This design was run with a modified .lib file in place of the original IHP SG13G2 PDK's. Gate delays, capacitances and power were changed (see the excerpt below), so these are not the results of the original IHP SG13G2. The PDK's .lef, .gds and wire RC files are unchanged.

File: config.mk
export PLATFORM = ihp-sg13g2
export DESIGN_NAME = reorder_commit
export DESIGN_NICKNAME = d
export VERILOG_FILES = /design/src/rtl/core_pkg.sv /design/src/rtl/reorder_commit.sv
export SDC_FILE = /design/constraint.sdc
export NUM_CORES = 2
export LEC_CHECK = 0
export BUFFER_PORTS_ARGS = -buffer_cell sg13g2_buf_4
export CAP_MARGIN = 20
export CELL_PAD_IN_SITES_DETAIL_PLACEMENT = 2
export CELL_PAD_IN_SITES_GLOBAL_PLACEMENT = 2
export CORE_MARGIN = 20
export CORE_UTILIZATION = 30
export DETAILED_ROUTE_END_ITERATION = 6
export LIB_FILES = /design/modified/sg13g2_stdcell_typ_1p20V_25C.lib
export PLACE_DENSITY = 0.69
export SLEW_MARGIN = 10
export SYNTH_ARGS = -nofsm -noshare
export SYNTH_HDL_FRONTEND = slang
export SYNTH_SLANG_ARGS = --single-unit
export TNS_END_PERCENT = 100
File: constraint.sdc
create_clock -name clk -period 3.75 [get_ports clk]
set_clock_uncertainty 0.2 [all_clocks]
set_input_delay 0.75 -clock clk [delete_from_list [all_inputs] [get_ports clk]]
set_output_delay 0.75 -clock clk [all_outputs]
set_load 0.1 [all_outputs]
File: src/rtl/core_pkg.sv
`default_nettype none
// ============================================================================
//  Module      : core_pkg
//  Description : Shared core-wide constants (datapath width).
//  Revision    : 1.0 - initial release
// ============================================================================
package core_pkg;
    parameter int XLEN = 32;
endpackage
`default_nettype wire

File: src/rtl/reorder_commit.sv
`default_nettype none
// ============================================================================
//  Module      : reorder_commit
//  Description : Reorder buffer with in-order commit to the architectural
//                register file. Circular buffer with head (oldest) and tail
//                (next free) pointers. Up to WIDTH allocations, completions
//                and commits per cycle. An excepting head entry flushes the
//                whole buffer and raises a one-cycle exc_valid pulse.
//  Ports       : clk, reset (async, active-low)
//                alloc_valid/alloc_wen/alloc_rd -> alloc_ready/alloc_idx
//                cmpl_valid/cmpl_idx/cmpl_data/cmpl_exc
//                arf_wen/arf_waddr/arf_wdata  (registered commit writes)
//                exc_valid/exc_idx            (registered flush pulse)
//                count                        (occupied entries)
//  Revision    : 1.0 - initial release
// ============================================================================
module reorder_commit #(
    parameter int XLEN      = core_pkg::XLEN,
    parameter int ROB_DEPTH = 16,
    parameter int WIDTH     = 2
) (
    input  logic                                       clk,
    input  logic                                       reset,
    input  logic [WIDTH-1:0]                           alloc_valid,
    input  logic [WIDTH-1:0]                           alloc_wen,
    input  logic [WIDTH-1:0][4:0]                      alloc_rd,
    output logic                                       alloc_ready,
    output logic [WIDTH-1:0][$clog2(ROB_DEPTH)-1:0]    alloc_idx,
    input  logic [WIDTH-1:0]                           cmpl_valid,
    input  logic [WIDTH-1:0][$clog2(ROB_DEPTH)-1:0]    cmpl_idx,
    input  logic [WIDTH-1:0][XLEN-1:0]                 cmpl_data,
    input  logic [WIDTH-1:0]                           cmpl_exc,
    output logic [WIDTH-1:0]                           arf_wen,
    output logic [WIDTH-1:0][4:0]                      arf_waddr,
    output logic [WIDTH-1:0][XLEN-1:0]                 arf_wdata,
    output logic                                       exc_valid,
    output logic [$clog2(ROB_DEPTH)-1:0]               exc_idx,
    output logic [$clog2(ROB_DEPTH):0]                 count
);

    localparam int c_IW = $clog2(ROB_DEPTH);
    localparam int c_CW = c_IW + 1;

    // Entry state
    logic [ROB_DEPTH-1:0]    r_valid;
    logic [ROB_DEPTH-1:0]    r_done;
    logic [ROB_DEPTH-1:0]    r_exc;
    logic [ROB_DEPTH-1:0]    r_wen;
    logic [4:0]              r_rd   [ROB_DEPTH];
    logic [XLEN-1:0]         r_data [ROB_DEPTH];

    logic [c_IW-1:0]         r_head;
    logic [c_IW-1:0]         r_tail;
    logic [c_CW-1:0]         r_count;

    logic [WIDTH-1:0]            r_arf_wen;
    logic [WIDTH-1:0][4:0]       r_arf_waddr;
    logic [WIDTH-1:0][XLEN-1:0]  r_arf_wdata;
    logic                        r_exc_valid;
    logic [c_IW-1:0]             r_exc_idx;

    logic [c_CW-1:0]             w_free;
    logic                        w_ready;
    logic                        w_flush;
    logic [WIDTH-1:0][c_IW-1:0]  w_aidx;
    logic [WIDTH-1:0][c_IW-1:0]  w_cidx;
    logic [WIDTH-1:0]            w_take;
    logic [WIDTH-1:0]            w_cmt;
    logic [WIDTH-1:0]            w_arf_en;
    logic [c_CW-1:0]             w_nalloc;
    logic [c_CW-1:0]             w_ncmt;
    logic                        w_arun;
    logic                        w_crun;

    always_comb begin
        w_free   = c_CW'(ROB_DEPTH) - r_count;
        w_ready  = (w_free >= c_CW'(WIDTH));
        w_flush  = r_valid[r_head] & r_done[r_head] & r_exc[r_head];
        w_aidx   = '0;
        w_cidx   = '0;
        w_take   = '0;
        w_cmt    = '0;
        w_arf_en = '0;
        w_nalloc = '0;
        w_ncmt   = '0;

        for (int i = 0; i < WIDTH; i++) begin
            w_aidx[i] = r_tail + c_IW'(i);
            w_cidx[i] = r_head + c_IW'(i);
        end

        // Slots are taken as a contiguous prefix: a gap stops allocation,
        // so a request only on a higher slot is ignored.
        w_arun = w_ready & ~w_flush;
        for (int i = 0; i < WIDTH; i++) begin
            w_take[i] = w_arun & alloc_valid[i];
            w_arun    = w_take[i];
            if (w_take[i]) w_nalloc = w_nalloc + c_CW'(1);
        end

        // In-order commit: each slot needs every older slot to commit too.
        // An excepting entry never commits; it flushes once it is head.
        w_crun = 1'b1;
        for (int i = 0; i < WIDTH; i++) begin
            w_cmt[i] = w_crun & r_valid[w_cidx[i]] & r_done[w_cidx[i]]
                     & ~r_exc[w_cidx[i]];
            w_crun   = w_cmt[i];
            if (w_cmt[i]) w_ncmt = w_ncmt + c_CW'(1);
        end

        // A register written by a younger committing slot suppresses the
        // older write so the register file ends with the youngest value.
        for (int i = 0; i < WIDTH; i++) begin
            w_arf_en[i] = w_cmt[i] & r_wen[w_cidx[i]];
            for (int j = i + 1; j < WIDTH; j++) begin
                if (w_cmt[j] && r_wen[w_cidx[j]] &&
                    (r_rd[w_cidx[j]] == r_rd[w_cidx[i]]))
                    w_arf_en[i] = 1'b0;
            end
        end
    end

    always_ff @(posedge clk or negedge reset) begin
        if (!reset) begin
            r_valid     <= '0;
            r_done      <= '0;
            r_exc       <= '0;
            r_head      <= '0;
            r_tail      <= '0;
            r_count     <= '0;
            r_arf_wen   <= '0;
            r_arf_waddr <= '0;
            r_arf_wdata <= '0;
            r_exc_valid <= 1'b0;
            r_exc_idx   <= '0;
        end else begin
            r_arf_wen   <= w_arf_en;
            r_exc_valid <= w_flush;
            for (int i = 0; i < WIDTH; i++) begin
                if (w_arf_en[i]) begin
                    r_arf_waddr[i] <= r_rd[w_cidx[i]];
                    r_arf_wdata[i] <= r_data[w_cidx[i]];
                end
            end
            if (w_flush) begin
                r_valid   <= '0;
                r_tail    <= r_head;
                r_count   <= '0;
                r_exc_idx <= r_head;
            end else begin
                // Later slot overrides earlier one on equal indices.
                for (int i = 0; i < WIDTH; i++) begin
                    if (cmpl_valid[i] && r_valid[cmpl_idx[i]]) begin
                        r_done[cmpl_idx[i]] <= 1'b1;
                        r_exc[cmpl_idx[i]]  <= cmpl_exc[i];
                    end
                end
                for (int i = 0; i < WIDTH; i++) begin
                    if (w_cmt[i]) r_valid[w_cidx[i]] <= 1'b0;
                end
                for (int i = 0; i < WIDTH; i++) begin
                    if (w_take[i]) begin
                        r_valid[w_aidx[i]] <= 1'b1;
                        r_done[w_aidx[i]]  <= 1'b0;
                        r_exc[w_aidx[i]]   <= 1'b0;
                    end
                end
                r_head  <= r_head + w_ncmt[c_IW-1:0];
                r_tail  <= r_tail + w_nalloc[c_IW-1:0];
                r_count <= r_count + w_nalloc - w_ncmt;
            end
        end
    end

    // Payload storage; only meaningful while the entry is valid.
    always_ff @(posedge clk) begin
        for (int i = 0; i < WIDTH; i++) begin
            if (w_take[i]) begin
                r_rd[w_aidx[i]]  <= alloc_rd[i];
                r_wen[w_aidx[i]] <= alloc_wen[i];
            end
        end
        for (int i = 0; i < WIDTH; i++) begin
            if (!w_flush && cmpl_valid[i] && r_valid[cmpl_idx[i]])
                r_data[cmpl_idx[i]] <= cmpl_data[i];
        end
    end

    assign alloc_ready = w_ready;
    assign alloc_idx   = w_aidx;
    assign arf_wen     = r_arf_wen;
    assign arf_waddr   = r_arf_waddr;
    assign arf_wdata   = r_arf_wdata;
    assign exc_valid   = r_exc_valid;
    assign exc_idx     = r_exc_idx;
    assign count       = r_count;

endmodule
`default_nettype wire
File: ihp-sg13g2_excerpts/config.mk
# From ihp-sg13g2/config.mk (excerpt)
# A value set with ?= is a default, which the design's own settings replace.
export DONT_USE_CELLS += \
sg13g2_lgcp_1 \
sg13g2_sighold \
sg13g2_slgcp_1 \
sg13g2_dfrbp_2
export MIN_ROUTING_LAYER    ?= Metal2
export MAX_ROUTING_LAYER    ?= Metal5
File: ihp-sg13g2_excerpts/tech.lef
# From ihp-sg13g2/lef/sg13g2_tech.lef (excerpt)
LAYER Metal2
  TYPE ROUTING ;
  DIRECTION VERTICAL ;
  PITCH 0.48 ;
  WIDTH 0.20 ;
END Metal2
LAYER Metal3
  TYPE ROUTING ;
  DIRECTION HORIZONTAL ;
  PITCH 0.42 ;
  WIDTH 0.20 ;
END Metal3
LAYER Metal4
  TYPE ROUTING ;
  DIRECTION VERTICAL ;
  PITCH 0.48 ;
  WIDTH 0.20 ;
END Metal4
LAYER Metal5
  TYPE ROUTING ;
  DIRECTION HORIZONTAL ;
  PITCH 0.42 ;
  WIDTH 0.20 ;
END Metal5
# From ihp-sg13g2/lef/sg13g2_stdcell.lef (excerpt)
SITE CoreSite
  CLASS CORE ;
  SIZE 0.48 BY 3.78 ;
END CoreSite
File: ihp-sg13g2_excerpts/setRC.tcl
# From ihp-sg13g2/setRC.tcl (excerpt)
# kohm/um and pF/um, for estimates until the routed wires are extracted.
set_layer_rc -layer Metal2 -resistance 2.53519E-03 -capacitance 1.69121E-04
set_layer_rc -layer Metal3 -resistance 1.54329E-03 -capacitance 1.82832E-04
set_layer_rc -layer Metal4 -resistance 6.31424E-04 -capacitance 1.66454E-04
set_layer_rc -layer Metal5 -resistance 6.84051E-04 -capacitance 8.57431E-05
set_wire_rc -signal -resistance 2.07259E-03 -capacitance 1.73072E-04
set_wire_rc -clock -resistance 2.48603E-03 -capacitance 1.44812E-04
File: ihp-sg13g2_excerpts/modified/cells.lib
/* modified .lib: these are not the original PDK's values */
/* Excerpt of the modified library that the flow read. It holds, for a selection of cell families,
   the type with the most total area after synthesis. Some cells of the worst setup path after
   layout are included. Delay tables are given for some arcs of that path, cut to the rows and
   columns near its slews and loads. The other tables are samples, cut to their first index points.
   Other cells, attributes and tables are omitted. */
/* /design/modified/sg13g2_stdcell_typ_1p20V_25C.lib (modified) */
library (sg13g2_stdcell_typ_1p20V_25C) {
  delay_model : table_lookup;
  capacitive_load_unit (1,pf);
  leakage_power_unit : "1pW";
  time_unit : "1ns";
  voltage_unit : "1V";
  input_threshold_pct_fall : 50;
  input_threshold_pct_rise : 50;
  nom_voltage : 1.2;
  output_threshold_pct_fall : 50;
  output_threshold_pct_rise : 50;
  slew_lower_threshold_pct_fall : 20;
  slew_lower_threshold_pct_rise : 20;
  slew_upper_threshold_pct_fall : 80;
  slew_upper_threshold_pct_rise : 80;
  power_lut_template (POWER_7x7ds1) {
    variable_1 : input_transition_time;
    variable_2 : total_output_net_capacitance;
  }
  lu_table_template (TIMING_DELAY_7x7ds1) {
    variable_1 : input_net_transition;
    variable_2 : total_output_net_capacitance;
  }
  power_lut_template (passive_POWER_7x1ds1) {
    variable_1 : input_transition_time;
  }
  cell (sg13g2_a21oi_1) {
    area : 9.072;
    cell_leakage_power : 177.439;
    pin (Y) {
      direction : "output";
      function : "!((A1*A2)+B1)";
    }
    pin (A1) {
      direction : "input";
      capacitance : 0.00325503;
    }
    pin (A2) {
      direction : "input";
      capacitance : 0.00329345;
    }
    pin (B1) {
      direction : "input";
      capacitance : 0.00310855;
    }
  }
  cell (sg13g2_a21oi_2) {
    area : 14.5152;
    pin (Y) {
      direction : "output";
      function : "!((A1*A2)+B1)";
      timing () {
        related_pin : "A2";
        timing_sense : negative_unate;
        timing_type : combinational;
        cell_rise (TIMING_DELAY_7x7ds1) {
          index_1 ("0.0186, 0.0966");
          index_2 ("0.1296, 0.216");
          values ( \
            "0.301967, 0.478899", \
            "0.325607, 0.502985" \
          );
        }
      }
    }
    pin (A1) {
      direction : "input";
      capacitance : 0.00627808;
    }
    pin (A2) {
      direction : "input";
      capacitance : 0.0065667;
    }
    pin (B1) {
      direction : "input";
      capacitance : 0.00609132;
    }
  }
  cell (sg13g2_and2_1) {
    area : 9.072;
    cell_leakage_power : 173.389;
    pin (X) {
      direction : "output";
      function : "(A*B)";
      timing () {
        related_pin : "A";
        timing_sense : positive_unate;
        timing_type : combinational;
        cell_rise (TIMING_DELAY_7x7ds1) {
          index_1 ("0.0186, 0.0966");
          index_2 ("0.001, 0.0234, 0.039");
          values ( \
            "0.0550269, 0.112118, 0.148392", \
            "0.0817444, 0.139643, 0.175854" \
          );
        }
      }
    }
    pin (A) {
      direction : "input";
      capacitance : 0.00287309;
    }
    pin (B) {
      direction : "input";
      capacitance : 0.00286582;
    }
  }
  cell (sg13g2_buf_1) {
    area : 7.2576;
    cell_leakage_power : 208.499;
    pin (X) {
      direction : "output";
      function : "A";
    }
    pin (A) {
      direction : "input";
      capacitance : 0.00205968;
    }
  }
  cell (sg13g2_buf_4) {
    area : 14.5152;
    pin (X) {
      direction : "output";
      function : "A";
      timing () {
        related_pin : "A";
        timing_sense : positive_unate;
        timing_type : combinational;
        cell_rise (TIMING_DELAY_7x7ds1) {
          index_1 ("0.3294, 0.6408");
          index_2 ("0.0936, 0.156");
          values ( \
            "0.248995, 0.288114", \
            "0.316128, 0.356202" \
          );
        }
      }
    }
    pin (A) {
      direction : "input";
      capacitance : 0.00336896;
    }
  }
  cell (sg13g2_dfrbpq_1) {
    area : 48.9888;
    cell_leakage_power : 832.141;
    pin (Q) {
      direction : "output";
      function : "IQ";
      timing () {
        related_pin : "CLK";
        timing_sense : non_unate;
        timing_type : rising_edge;
        cell_rise (TIMING_DELAY_7x7ds1) {
          index_1 ("0.0186, 0.0966");
          index_2 ("0.0234, 0.039");
          values ( \
            "0.11964, 0.143031", \
            "0.140239, 0.163692" \
          );
        }
      }
    }
    pin (CLK) {
      direction : "input";
      capacitance : 0.00329592;
      internal_power () {
        rise_power (passive_POWER_7x1ds1) {
          index_1 ("0.0186, 0.0966");
          values ( \
            "0.0170121, 0.0164172" \
          );
        }
      }
    }
    pin (D) {
      direction : "input";
      capacitance : 0.00168935;
    }
    pin (RESET_B) {
      direction : "input";
      capacitance : 0.00605313;
    }
    ff (IQ,IQN) {
      clear : "RESET_B'";
      clocked_on : "CLK";
      next_state : "D";
    }
  }
  cell (sg13g2_inv_1) {
    area : 5.4432;
    cell_leakage_power : 95.7649;
    pin (Y) {
      direction : "output";
      function : "!(A)";
      timing () {
        related_pin : "A";
        timing_sense : negative_unate;
        timing_type : combinational;
        cell_rise (TIMING_DELAY_7x7ds1) {
          index_1 ("0.0186, 0.0966");
          index_2 ("0.001, 0.0234");
          values ( \
            "0.0162461, 0.0670686", \
            "0.0314684, 0.100629" \
          );
        }
      }
    }
    pin (A) {
      direction : "input";
      capacitance : 0.00266673;
    }
  }
  cell (sg13g2_mux2_1) {
    area : 18.144;
    pin (X) {
      direction : "output";
      function : "(!S*A0)+(S*A1)";
      timing () {
        related_pin : "A0";
        timing_sense : positive_unate;
        timing_type : combinational;
        cell_fall (TIMING_DELAY_7x7ds1) {
          index_1 ("0.0186, 0.0966");
          index_2 ("0.001, 0.0234, 0.039");
          values ( \
            "0.086495, 0.152738, 0.186093", \
            "0.114617, 0.181831, 0.215352" \
          );
        }
      }
    }
    pin (A0) {
      direction : "input";
      capacitance : 0.0025303;
    }
    pin (A1) {
      direction : "input";
      capacitance : 0.002625;
    }
    pin (S) {
      direction : "input";
      capacitance : 0.00459578;
    }
  }
  cell (sg13g2_mux4_1) {
    area : 38.1024;
    cell_leakage_power : 530.072;
    pin (X) {
      direction : "output";
      function : "(A0*(!S0*!S1))+(A1*(S0*!S1))+(A2*(!S0*S1))+(A3*(S0*S1))";
      internal_power () {
        related_pin : "S1";
        rise_power (POWER_7x7ds1) {
          index_1 ("0.0186, 0.0966");
          index_2 ("0.001, 0.0234, 0.039");
          values ( \
            "0.0103367, 0.0107526, 0.0108161", \
            "0.0107445, 0.0112483, 0.0112813" \
          );
        }
      }
    }
    pin (A0) {
      direction : "input";
      capacitance : 0.00253198;
    }
    pin (A1) {
      direction : "input";
      capacitance : 0.00251136;
    }
    pin (A2) {
      direction : "input";
      capacitance : 0.00253076;
    }
    pin (A3) {
      direction : "input";
      capacitance : 0.00258696;
    }
    pin (S0) {
      direction : "input";
      capacitance : 0.00750639;
    }
    pin (S1) {
      direction : "input";
      capacitance : 0.00456643;
    }
  }
  cell (sg13g2_nand2_1) {
    area : 7.2576;
    cell_leakage_power : 155.992;
    pin (Y) {
      direction : "output";
      function : "!(A*B)";
      timing () {
        related_pin : "B";
        timing_sense : negative_unate;
        timing_type : combinational;
        cell_rise (TIMING_DELAY_7x7ds1) {
          index_1 ("0.0186, 0.0966");
          index_2 ("0.001, 0.0234");
          values ( \
            "0.022772, 0.0776038", \
            "0.0449235, 0.114787" \
          );
        }
      }
    }
    pin (A) {
      direction : "input";
      capacitance : 0.00360741;
    }
    pin (B) {
      direction : "input";
      capacitance : 0.00372265;
    }
  }
  cell (sg13g2_nor2_1) {
    area : 7.2576;
    cell_leakage_power : 140.97;
    pin (Y) {
      direction : "output";
      function : "!(A+B)";
    }
    pin (A) {
      direction : "input";
      capacitance : 0.00346638;
    }
    pin (B) {
      direction : "input";
      capacitance : 0.00332773;
    }
  }
  cell (sg13g2_nor4_2) {
    area : 21.7728;
    pin (Y) {
      direction : "output";
      function : "!(A+B+C+D)";
      timing () {
        related_pin : "B";
        timing_sense : negative_unate;
        timing_type : combinational;
        cell_fall (TIMING_DELAY_7x7ds1) {
          index_1 ("0.0186, 0.0966");
          index_2 ("0.001, 0.0468");
          values ( \
            "0.0222121, 0.0649221", \
            "0.0469974, 0.101934" \
          );
        }
      }
    }
    pin (A) {
      direction : "input";
      capacitance : 0.00656512;
    }
    pin (B) {
      direction : "input";
      capacitance : 0.00651756;
    }
    pin (C) {
      direction : "input";
      capacitance : 0.00646615;
    }
    pin (D) {
      direction : "input";
      capacitance : 0.00630873;
    }
  }
  cell (sg13g2_o21ai_1) {
    area : 9.072;
    cell_leakage_power : 173.497;
    pin (Y) {
      direction : "output";
      function : "!((A1+A2)*B1)";
      timing () {
        related_pin : "A1";
        timing_sense : negative_unate;
        timing_type : combinational;
        cell_rise (TIMING_DELAY_7x7ds1) {
          index_1 ("0.0186, 0.0966, 0.174");
          index_2 ("0.001, 0.0234");
          values ( \
            "0.0340892, 0.11405", \
            "0.0486276, 0.130576", \
            "0.0580808, 0.14472" \
          );
        }
      }
      internal_power () {
        related_pin : "B1";
        rise_power (POWER_7x7ds1) {
          index_1 ("0.0186, 0.0966, 0.174");
          index_2 ("0.001, 0.0234");
          values ( \
            "0.00181245, 0.00236207", \
            "0.00164831, 0.00210947", \
            "0.001807, 0.00195466" \
          );
        }
      }
    }
    pin (A1) {
      direction : "input";
      capacitance : 0.00350641;
    }
    pin (A2) {
      direction : "input";
      capacitance : 0.00347422;
    }
    pin (B1) {
      direction : "input";
      capacitance : 0.00333802;
    }
  }
  cell (sg13g2_or2_1) {
    area : 9.072;
    cell_leakage_power : 118.342;
    pin (X) {
      direction : "output";
      function : "(A+B)";
      timing () {
        related_pin : "A";
        timing_sense : positive_unate;
        timing_type : combinational;
        cell_rise (TIMING_DELAY_7x7ds1) {
          index_1 ("0.0186, 0.0966, 0.174");
          index_2 ("0.001, 0.0234, 0.039");
          values ( \
            "0.0512937, 0.11133, 0.150854", \
            "0.0851127, 0.145625, 0.185198", \
            "0.106922, 0.168226, 0.207761" \
          );
        }
      }
    }
    pin (A) {
      direction : "input";
      capacitance : 0.00271563;
    }
    pin (B) {
      direction : "input";
      capacitance : 0.00252683;
    }
  }
  cell (sg13g2_tiehi) {
    area : 7.2576;
    cell_leakage_power : 74.3246;
    pin (L_HI) {
      direction : "output";
      function : "1";
    }
  }
  cell (sg13g2_xnor2_1) {
    area : 14.5152;
    cell_leakage_power : 202.558;
    pin (Y) {
      direction : "output";
      function : "!(A^B)";
    }
    pin (A) {
      direction : "input";
      capacitance : 0.00742076;
    }
    pin (B) {
      direction : "input";
      capacitance : 0.00671657;
    }
  }
  cell (sg13g2_xor2_1) {
    area : 14.5152;
    pin (X) {
      direction : "output";
      function : "(A^B)";
      timing () {
        related_pin : "A";
        timing_sense : non_unate;
        timing_type : combinational;
        cell_rise (TIMING_DELAY_7x7ds1) {
          index_1 ("0.0966, 0.174, 0.3294");
          index_2 ("0.001, 0.0234");
          values ( \
            "0.0524038, 0.13426", \
            "0.06291, 0.150978", \
            "0.0766548, 0.180398" \
          );
        }
      }
    }
    pin (A) {
      direction : "input";
      capacitance : 0.00758376;
    }
    pin (B) {
      direction : "input";
      capacitance : 0.00677901;
    }
  }
}
(results with the modified .lib)
# [Yosys cells after proc, flatten, opt, wreduce, memory -nomap -nowiden]
# Memory sizes are Yosys's and may differ from the RTL's. A register that Yosys moved wholly into a read port is not among the register bits.
# Index checks and enable logic that the tools add are counted.
[op_classes] n_addsub=9 order_cmp=13 n_eq_ne=1 n_mux=75 bitwise_logic=28 n_reduce_logical=17
[ops] op="$mux W16" count=24
[ops] op="$and A16 B16 Y16" count=6
[ops] op="$bwmux W16" count=4
[ops] op="$not A16 Y16" count=4
[ops] op="$or A16 B16 Y16" count=4
[ops] op="$bmux W1 S4" count=10
[ops] op="$lt A4 B5 Y1 const B" count=6
[ops] op="$mux W1" count=27
[ops] op="$demux W1 S4" count=6
[ops] op="$ge A4 B1 Y1 const B" count=6
[ops] op="$mux W5" count=3
[ops] op="$logic_and A1 B1 Y1" count=14
[ops] op="$and A1 B1 Y1" count=11
[ops] op="$add A5 B1 Y5 const B" count=2
[ops] op="$add A4 B1 Y4 const B" count=2
[ops] op="$add A4 B4 Y4" count=2
[ops] op="$add A5 B5 Y5" count=1
[ops] op="$eq A5 B5 Y1" count=1
[ops] op="$ge A5 B2 Y1 const B" count=1
[ops] op="$sub A5 B5 Y5" count=1
[ops] op="$sub A5 B5 Y5 const A" count=1
[ops] op="$mux W4" count=1
[ops] op="$logic_not A1 Y1" count=3
[ops] op="$not A1 Y1" count=3
[word_totals] ff_bits=94 mem_bits_rw=592 input_bits=92 output_inout_bits=95 wordCells=157 mem_count=2
[memory_table] memory="r_data" words=16 width=32 read_ports=2 rd_ports_with_merged_regs=2 wr=2 line_no="reorder_commit.sv:50" rtl="logic [XLEN-1:0] r_data [ROB_DEPTH];"
[memory_table] memory="r_rd" words=16 width=5 read_ports=2 rd_ports_with_merged_regs=0 wr=2 line_no="reorder_commit.sv:49" rtl="logic [4:0] r_rd [ROB_DEPTH];"

# [Longest topological paths before layout]
[logic_depth] ltp_word=17 ltp_mapped=20 mapped_depth_nobuf=11

# [Worst setup path after synthesis]
# Ideal clock, no wire load.
[synth_path] kind="input to register" startpoint="input port cmpl_idx[0] in the netlist's numbering" endpoint="memory r_data[12][21]" setup_time_ns=0.070 arrival_time_ns=1.905 required_ns=3.480 path_slack_ns=1.575 stages=12 n_path_buf=5 path_cell_list="buf_1 mux4_1 mux4_1 nand2_1 nor3_1 and2_1 buf_4 a22oi_1 buf_2 buf_8 buf_8 a221oi_1"
[synth_lines] item="start, declared" line_no="reorder_commit.sv:30" rtl="input logic [WIDTH-1:0][$clog2(ROB_DEPTH)-1:0] cmpl_idx,"
[synth_lines] item="end, declared" line_no="reorder_commit.sv:50"

# [Final worst setup path]
[layout_path] startpoint="register r_head[1]" endpoint="register r_arf_waddr (netlist bit arf_waddr[1]) (read register of r_rd)"
[layout_via] elab_chain_cells=10 elab_cells_between_ends=30 cone_classes="1 x add/sub; 1 x eq/ne; 17 x mux; 8 x bitwise; 2 x reduce/logical; 1 x memory"
[layout_rtl] item="start, declared" line_no="reorder_commit.sv:52" rtl="logic [c_IW-1:0] r_head;"
[layout_rtl] item="start signal, assigned" line_no="reorder_commit.sv:168" rtl="r_head <= r_head + w_ncmt[c_IW-1:0];"
[layout_rtl] item="parallel branches: the longest is 10 deep, another holds $add A4 B1 Y4"
[layout_rtl] item="end, declared" line_no="reorder_commit.sv:57" rtl="logic [WIDTH-1:0][4:0] r_arf_waddr;"
# Parallel ways; which one is timed is not known. The select of a mux whose other input is x is not followed.
# A chain may end at the register's enable or synchronous reset.

# [The excerpt's cells in the synthesized netlist]
[synth_cell_usage] cell_type="dfrbpq_1" count=750 total_area_um2=36741.6
[synth_cell_usage] cell_type="mux4_1" count=281 total_area_um2=10706.8
[synth_cell_usage] cell_type="o21ai_1" count=1001 total_area_um2=9081.1
[synth_cell_usage] cell_type="nand2_1" count=882 total_area_um2=6401.2
[synth_cell_usage] cell_type="mux2_1" count=158 total_area_um2=2866.8
[synth_cell_usage] cell_type="a21oi_1" count=273 total_area_um2=2476.7
[synth_cell_usage] cell_type="buf_1" count=326 total_area_um2=2366.0
[synth_cell_usage] cell_type="nor2_1" count=287 total_area_um2=2082.9
[synth_cell_usage] cell_type="buf_4" count=126 total_area_um2=1828.9
[synth_cell_usage] cell_type="or2_1" count=89 total_area_um2=807.4
[synth_cell_usage] cell_type="inv_1" count=126 total_area_um2=685.8
[synth_cell_usage] cell_type="and2_1" count=73 total_area_um2=662.3
[synth_cell_usage] cell_type="xnor2_1" count=15 total_area_um2=217.7
[synth_cell_usage] cell_type="a21oi_2" count=5 total_area_um2=72.6
[synth_cell_usage] cell_type="nor4_2" count=3 total_area_um2=65.3
[synth_cell_usage] cell_type="xor2_1" count=3 total_area_um2=43.5
[synth_cell_usage] cell_type="tiehi" count=1 total_area_um2=7.3
[synth_cell_usage] cell_type="types not in the excerpt (22)" count=751 total_area_um2=8642.2
[synth_cell_usage] cell_type="all cells" count=5150 total_area_um2=85756.0

# [Worst setup path after layout, arc by arc]
# Extracted parasitics: loads include the wires, and delays are computed at the effective capacitance, not at the whole load.
[layout_path_start] kind="register to register" launch_clock_arrival_ns=0.3278
[layout_path_arcs] cell_type="dfrbpq_1" pins="CLK to Q" edges="rise to rise" input_wire_delay_ns=0.0000 input_transition_ns=0.0264 output_load_pF=0.0386 cell_delay_ns=0.1443 t_out_ns=0.4721
[layout_path_arcs] cell_type="buf_2" pins="A to X" edges="rise to rise" input_wire_delay_ns=0.0003 input_transition_ns=0.0873 output_load_pF=0.0615 cell_delay_ns=0.1650 t_out_ns=0.6373
[layout_path_arcs] cell_type="buf_2" pins="A to X" edges="rise to rise" input_wire_delay_ns=0.0026 input_transition_ns=0.1209 output_load_pF=0.0584 cell_delay_ns=0.1732 t_out_ns=0.8132
[layout_path_arcs] cell_type="buf_1" pins="A to X" edges="rise to rise" input_wire_delay_ns=0.0004 input_transition_ns=0.1157 output_load_pF=0.0470 cell_delay_ns=0.2021 t_out_ns=1.0157
[layout_path_arcs] cell_type="buf_1" pins="A to X" edges="rise to rise" input_wire_delay_ns=0.0016 input_transition_ns=0.1807 output_load_pF=0.0573 cell_delay_ns=0.2447 t_out_ns=1.2620
[layout_path_arcs] cell_type="buf_1" pins="A to X" edges="rise to rise" input_wire_delay_ns=0.0013 input_transition_ns=0.2188 output_load_pF=0.0564 cell_delay_ns=0.2496 t_out_ns=1.5128
[layout_path_arcs] cell_type="mux4_1" pins="S1 to X" edges="rise to fall" input_wire_delay_ns=0.0008 input_transition_ns=0.2154 output_load_pF=0.0162 cell_delay_ns=0.1996 t_out_ns=1.7133
[layout_path_arcs] cell_type="mux2_1" pins="A0 to X" edges="fall to fall" input_wire_delay_ns=0.0004 input_transition_ns=0.0740 output_load_pF=0.0152 cell_delay_ns=0.1486 t_out_ns=1.8624
[layout_path_arcs] cell_type="nand2_1" pins="B to Y" edges="fall to rise" input_wire_delay_ns=0.0004 input_transition_ns=0.0630 output_load_pF=0.0048 cell_delay_ns=0.0460 t_out_ns=1.9087
[layout_path_arcs] cell_type="nand3_1" pins="A to Y" edges="rise to fall" input_wire_delay_ns=0.0000 input_transition_ns=0.0348 output_load_pF=0.0430 cell_delay_ns=0.2614 t_out_ns=2.1702
[layout_path_arcs] cell_type="xor2_1" pins="A to X" edges="fall to rise" input_wire_delay_ns=0.0004 input_transition_ns=0.3143 output_load_pF=0.0098 cell_delay_ns=0.1156 t_out_ns=2.2862
[layout_path_arcs] cell_type="nor4_2" pins="B to Y" edges="rise to fall" input_wire_delay_ns=0.0001 input_transition_ns=0.0790 output_load_pF=0.0091 cell_delay_ns=0.0506 t_out_ns=2.3369
[layout_path_arcs] cell_type="a21oi_2" pins="A2 to Y" edges="fall to rise" input_wire_delay_ns=0.0001 input_transition_ns=0.0416 output_load_pF=0.1479 cell_delay_ns=0.3340 t_out_ns=2.6710
[layout_path_arcs] cell_type="buf_4" pins="A to X" edges="rise to rise" input_wire_delay_ns=0.0133 input_transition_ns=0.4440 output_load_pF=0.1008 cell_delay_ns=0.2764 t_out_ns=2.9607
[layout_path_arcs] cell_type="buf_2" pins="A to X" edges="rise to rise" input_wire_delay_ns=0.0015 input_transition_ns=0.1090 output_load_pF=0.0494 cell_delay_ns=0.1579 t_out_ns=3.1202
[layout_path_arcs] cell_type="mux2_1" pins="S to X" edges="rise to fall" input_wire_delay_ns=0.0015 input_transition_ns=0.0988 output_load_pF=0.0046 cell_delay_ns=0.1629 t_out_ns=3.2846
[layout_capture] arrival_time_ns=3.2847 required_ns=3.8107 path_slack_ns=0.5260

(results with the modified .lib)
==> results by group <==
Timing
  • Final Hold Violating Endpoints: 8
  • Final Max Slew Viols: 0
  • Slew @ Worst Pin: 0.685 ns
  • Fmax: 310 MHz
  • Tcrit/Tclk final: 0.860
  • Pins over their fanout limit: 2
  • Max transition margin: 0.727
  • Setup tns final: 0 ns
  • Final setup fails: 0
  • Tmin final: 3.22 ns
  • Hold_ws: -0.00696 ns
  • RSZ-0062 raised after global routing: false

Floorplanning
  • Core area: 0.283 sq mm
  • Initial Util: 0.303
  • Tap Cells: 0
  • Die ar.: 0.330 sq mm
  • Die Y: 575 um
  • Cell Rows: 140
  • Die X: 575 um
  • Num ports: 187

Clock network
  • CTS tree: built
  • CTS resizes: 0
  • Total CTS buffers: 111
  • Post-CTS Setup Bufs: 0
  • CTS clk-pin slew, worst paths: 0.03 ns
  • Htree depth: 4
  • Root buf cell: buf_16
  • CTS sink cnt: 750
  • Later-pin clock latency in the skew report: 0.33 ns
  • Clock tree buffer depth: 3

Power and ir drop
  • Max VDD drop: 18100 uV
  • Leakage: 15.4 uW
  • Pwr Density: 583 mW/mm^2

Job
  • # Max-Cap Violations: 0

Routing
  • Final ANT Viol Nets: 0
  • DRT Pass-1 Iters: 5
  • Starting DRT DRC Count: 3108
  • Routed WL: 329 mm
  • Via count: 45800
  • Post-route DRC: 0
  • Avg WL per Cell: 48.9 um
  • DR vias/cell: 6.81

Placed design
  • PortBufs: 186
  • Final GP Congestion: 0.495
  • Post-DP HPWL: 253 mm

Setup path
  • CP Data Required Time: 3.81 ns
  • Setup crit start kind: flop
  • Crit path max fanout: 8
  • Crit path capture type: flop
  • Arrival @ worst endpoint: 3.28 ns
  • Crit Path Category: reg2reg

Min path
  • Hold Crit Class: reg2reg

Global route
  • Initial antenna violation count: 6
  • GR Overflow Total: 0
  • Gr usage total: 0.125
  • Largest net degree at the start of global routing: 17
  • Vias in the first global route: 47300
  • First-pass GRT wire length: 451 mm

Final layout
  • FILL cells: 18900
  • Commonest non-fill, non-tap cell in the layout: o21ai_1
  • Layout area overhead: 23.6%
  • Util after Layout: 0.375
  • Most frequent cells in the layout: o21ai_1, nand2_1, dfrbpq_1, buf_1, tiehi
  • Final nets: 6814
  • Share of layout cells above drive strength 1: 0.0599

Synthesis
  • Gate Count Post-Synth: 5150
  • Post-Syn Area per Cell: 16.7 sq um
  • Synth Register Bits: 750
  • Post-synthesis cell type count: 39
  • Synth Cell Area: 0.0858 sq mm
  • Sequential element share of the synthesized area: 0.428
  • Yosys warnings: 1

Run status
  • Failing checks: hold timing, fanout limit
  • Status: finished with violations
[where the power goes]
group          switching (uW)  internal, uW
Sequential               2120         24800
Clock                    2770          6790
Combinational           11100         14300
[layout make-up]
cell class                 count  area, sq um  share of cell area
inverter                     130          719             0.00678
timing repair buffer        1510        17800               0.168
clock buffer                 114         5150              0.0486
antenna                        4         21.8            0.000205
tie                          608         4410              0.0416
sequential                   750        36700               0.347
multi-input combinational   3611        41200               0.389
[critical path: stages, from the launching register on]
cell	delay, ns
dfrbpq_1	0.14
buf_2	0.16
buf_2	0.17
buf_1	0.20
buf_1	0.24
buf_1	0.25
mux4_1	0.20
mux2_1	0.15
nand2_1	0.05
nand3_1	0.26
xor2_1	0.12
nor4_2	0.05
a21oi_2	0.33
buf_4	0.28
buf_2	0.16
mux2_1	0.16
[final timing paths]
path	from	endpoint	slack, ns	depth (start not counted)
min in group asynchronous	reset	arf_wdata[58]$_DFFE_PN0P_	0.43	1
max	r_head[1]$_DFFE_PN0N_	arf_waddr[1]$_DFFE_PN0P_	0.53	15
min reg2reg	arf_wdata[49]$_DFFE_PN0P_	arf_wdata[49]$_DFFE_PN0P_	-0.007	2
max in group asynchronous	reset	arf_wdata[6]$_DFFE_PN0P_	2.04	4
min	arf_wdata[49]$_DFFE_PN0P_	arf_wdata[49]$_DFFE_PN0P_	-0.007	2
max reg2reg	r_head[1]$_DFFE_PN0N_	arf_waddr[1]$_DFFE_PN0P_	0.53	15
[cell usage after synthesis]
cell type | number | area (sq um)
nand2_2 | 4 | 43.5
nand3_1 | 55 | 499
nand2_1 | 882 | 6400
inv_4 | 1 | 10.9
mux2_1 | 158 | 2870
buf_16 | 9 | 408
or3_1 | 1 | 12.7
inv_1 | 126 | 686
nand3b_1 | 13 | 165
nor3_1 | 45 | 408
or2_1 | 89 | 807
inv_2 | 3 | 21.8
nor2_1 | 287 | 2080
dfrbpq_1 | 750 | 36700
nor4_1 | 8 | 87.1
a22oi_1 | 139 | 1510
nor2_2 | 6 | 65.3
xor2_1 | 3 | 43.5
buf_2 | 148 | 1340
and2_1 | 73 | 662
nor2b_1 | 62 | 562
nor4_2 | 3 | 65.3
a221oi_1 | 61 | 885
mux4_1 | 281 | 10700
a21oi_2 | 5 | 72.6
and3_1 | 6 | 76.2
buf_4 | 126 | 1830
or4_1 | 2 | 29.0
nand2b_1 | 109 | 989
a21oi_1 | 273 | 2480
nor2b_2 | 3 | 38.1
a21o_1 | 14 | 178
tiehi | 1 | 7.26
xnor2_1 | 15 | 218
o21ai_1 | 1001 | 9080
and4_1 | 4 | 58.1
buf_8 | 49 | 1160
nand4_1 | 9 | 98.0
buf_1 | 326 | 2370
[cell families (layout without fill, tap and decap cells)]
group                     after synthesis  after routing  synth area share
and+or+nand+nor                      1661           1661             0.153
AOI/OAI and AO/OA                    1493           1493             0.166
buffers and inverters                 788           1754            0.0912
DFF                                   750            750             0.428
muxes                                 439            439             0.158
xor gates and xnor gates               18             18           0.00305
other                                   1            612         0.0000846
[metrics by stage]
stage               total power, uW  area, sq um  instances  setup WS [ns]
detailed placement            47100        91500       6035          0.501
finish                        61800       106000       6727          0.526
global placement              46600        91500       6035          0.572
floorplan                     41200        90200       5757           1.58
global route                  63600       106000       6727          0.378
CTS                           61400       106000       6723          0.512
[metal layers]
layer	track usage	routed length, um	share of wire	vias up
Metal5	0	360	0.0011	-
Metal3	0.212	153000	0.47	1375
Metal1	-	-	-	21400
Metal2	0.292	162000	0.49	23000
Metal4	0.00375	13400	0.041	25
[registers in the layout, indices dropped and copies added, names as in the netlist, 5 cells and up]
name / flops
r_wen: 16
arf_wdata: 64
r_exc: 16
r_valid: 16
r_rd: 80
count: 5
arf_waddr: 10
r_data: 512
r_done: 16
[repair_timing]
item	CTS	global route
hold buffers	574	0
endpoints found under the hold margin	574	0
endpoints found under the setup margin	0	0
Note: power is estimated with default switching activity, not from simulation.
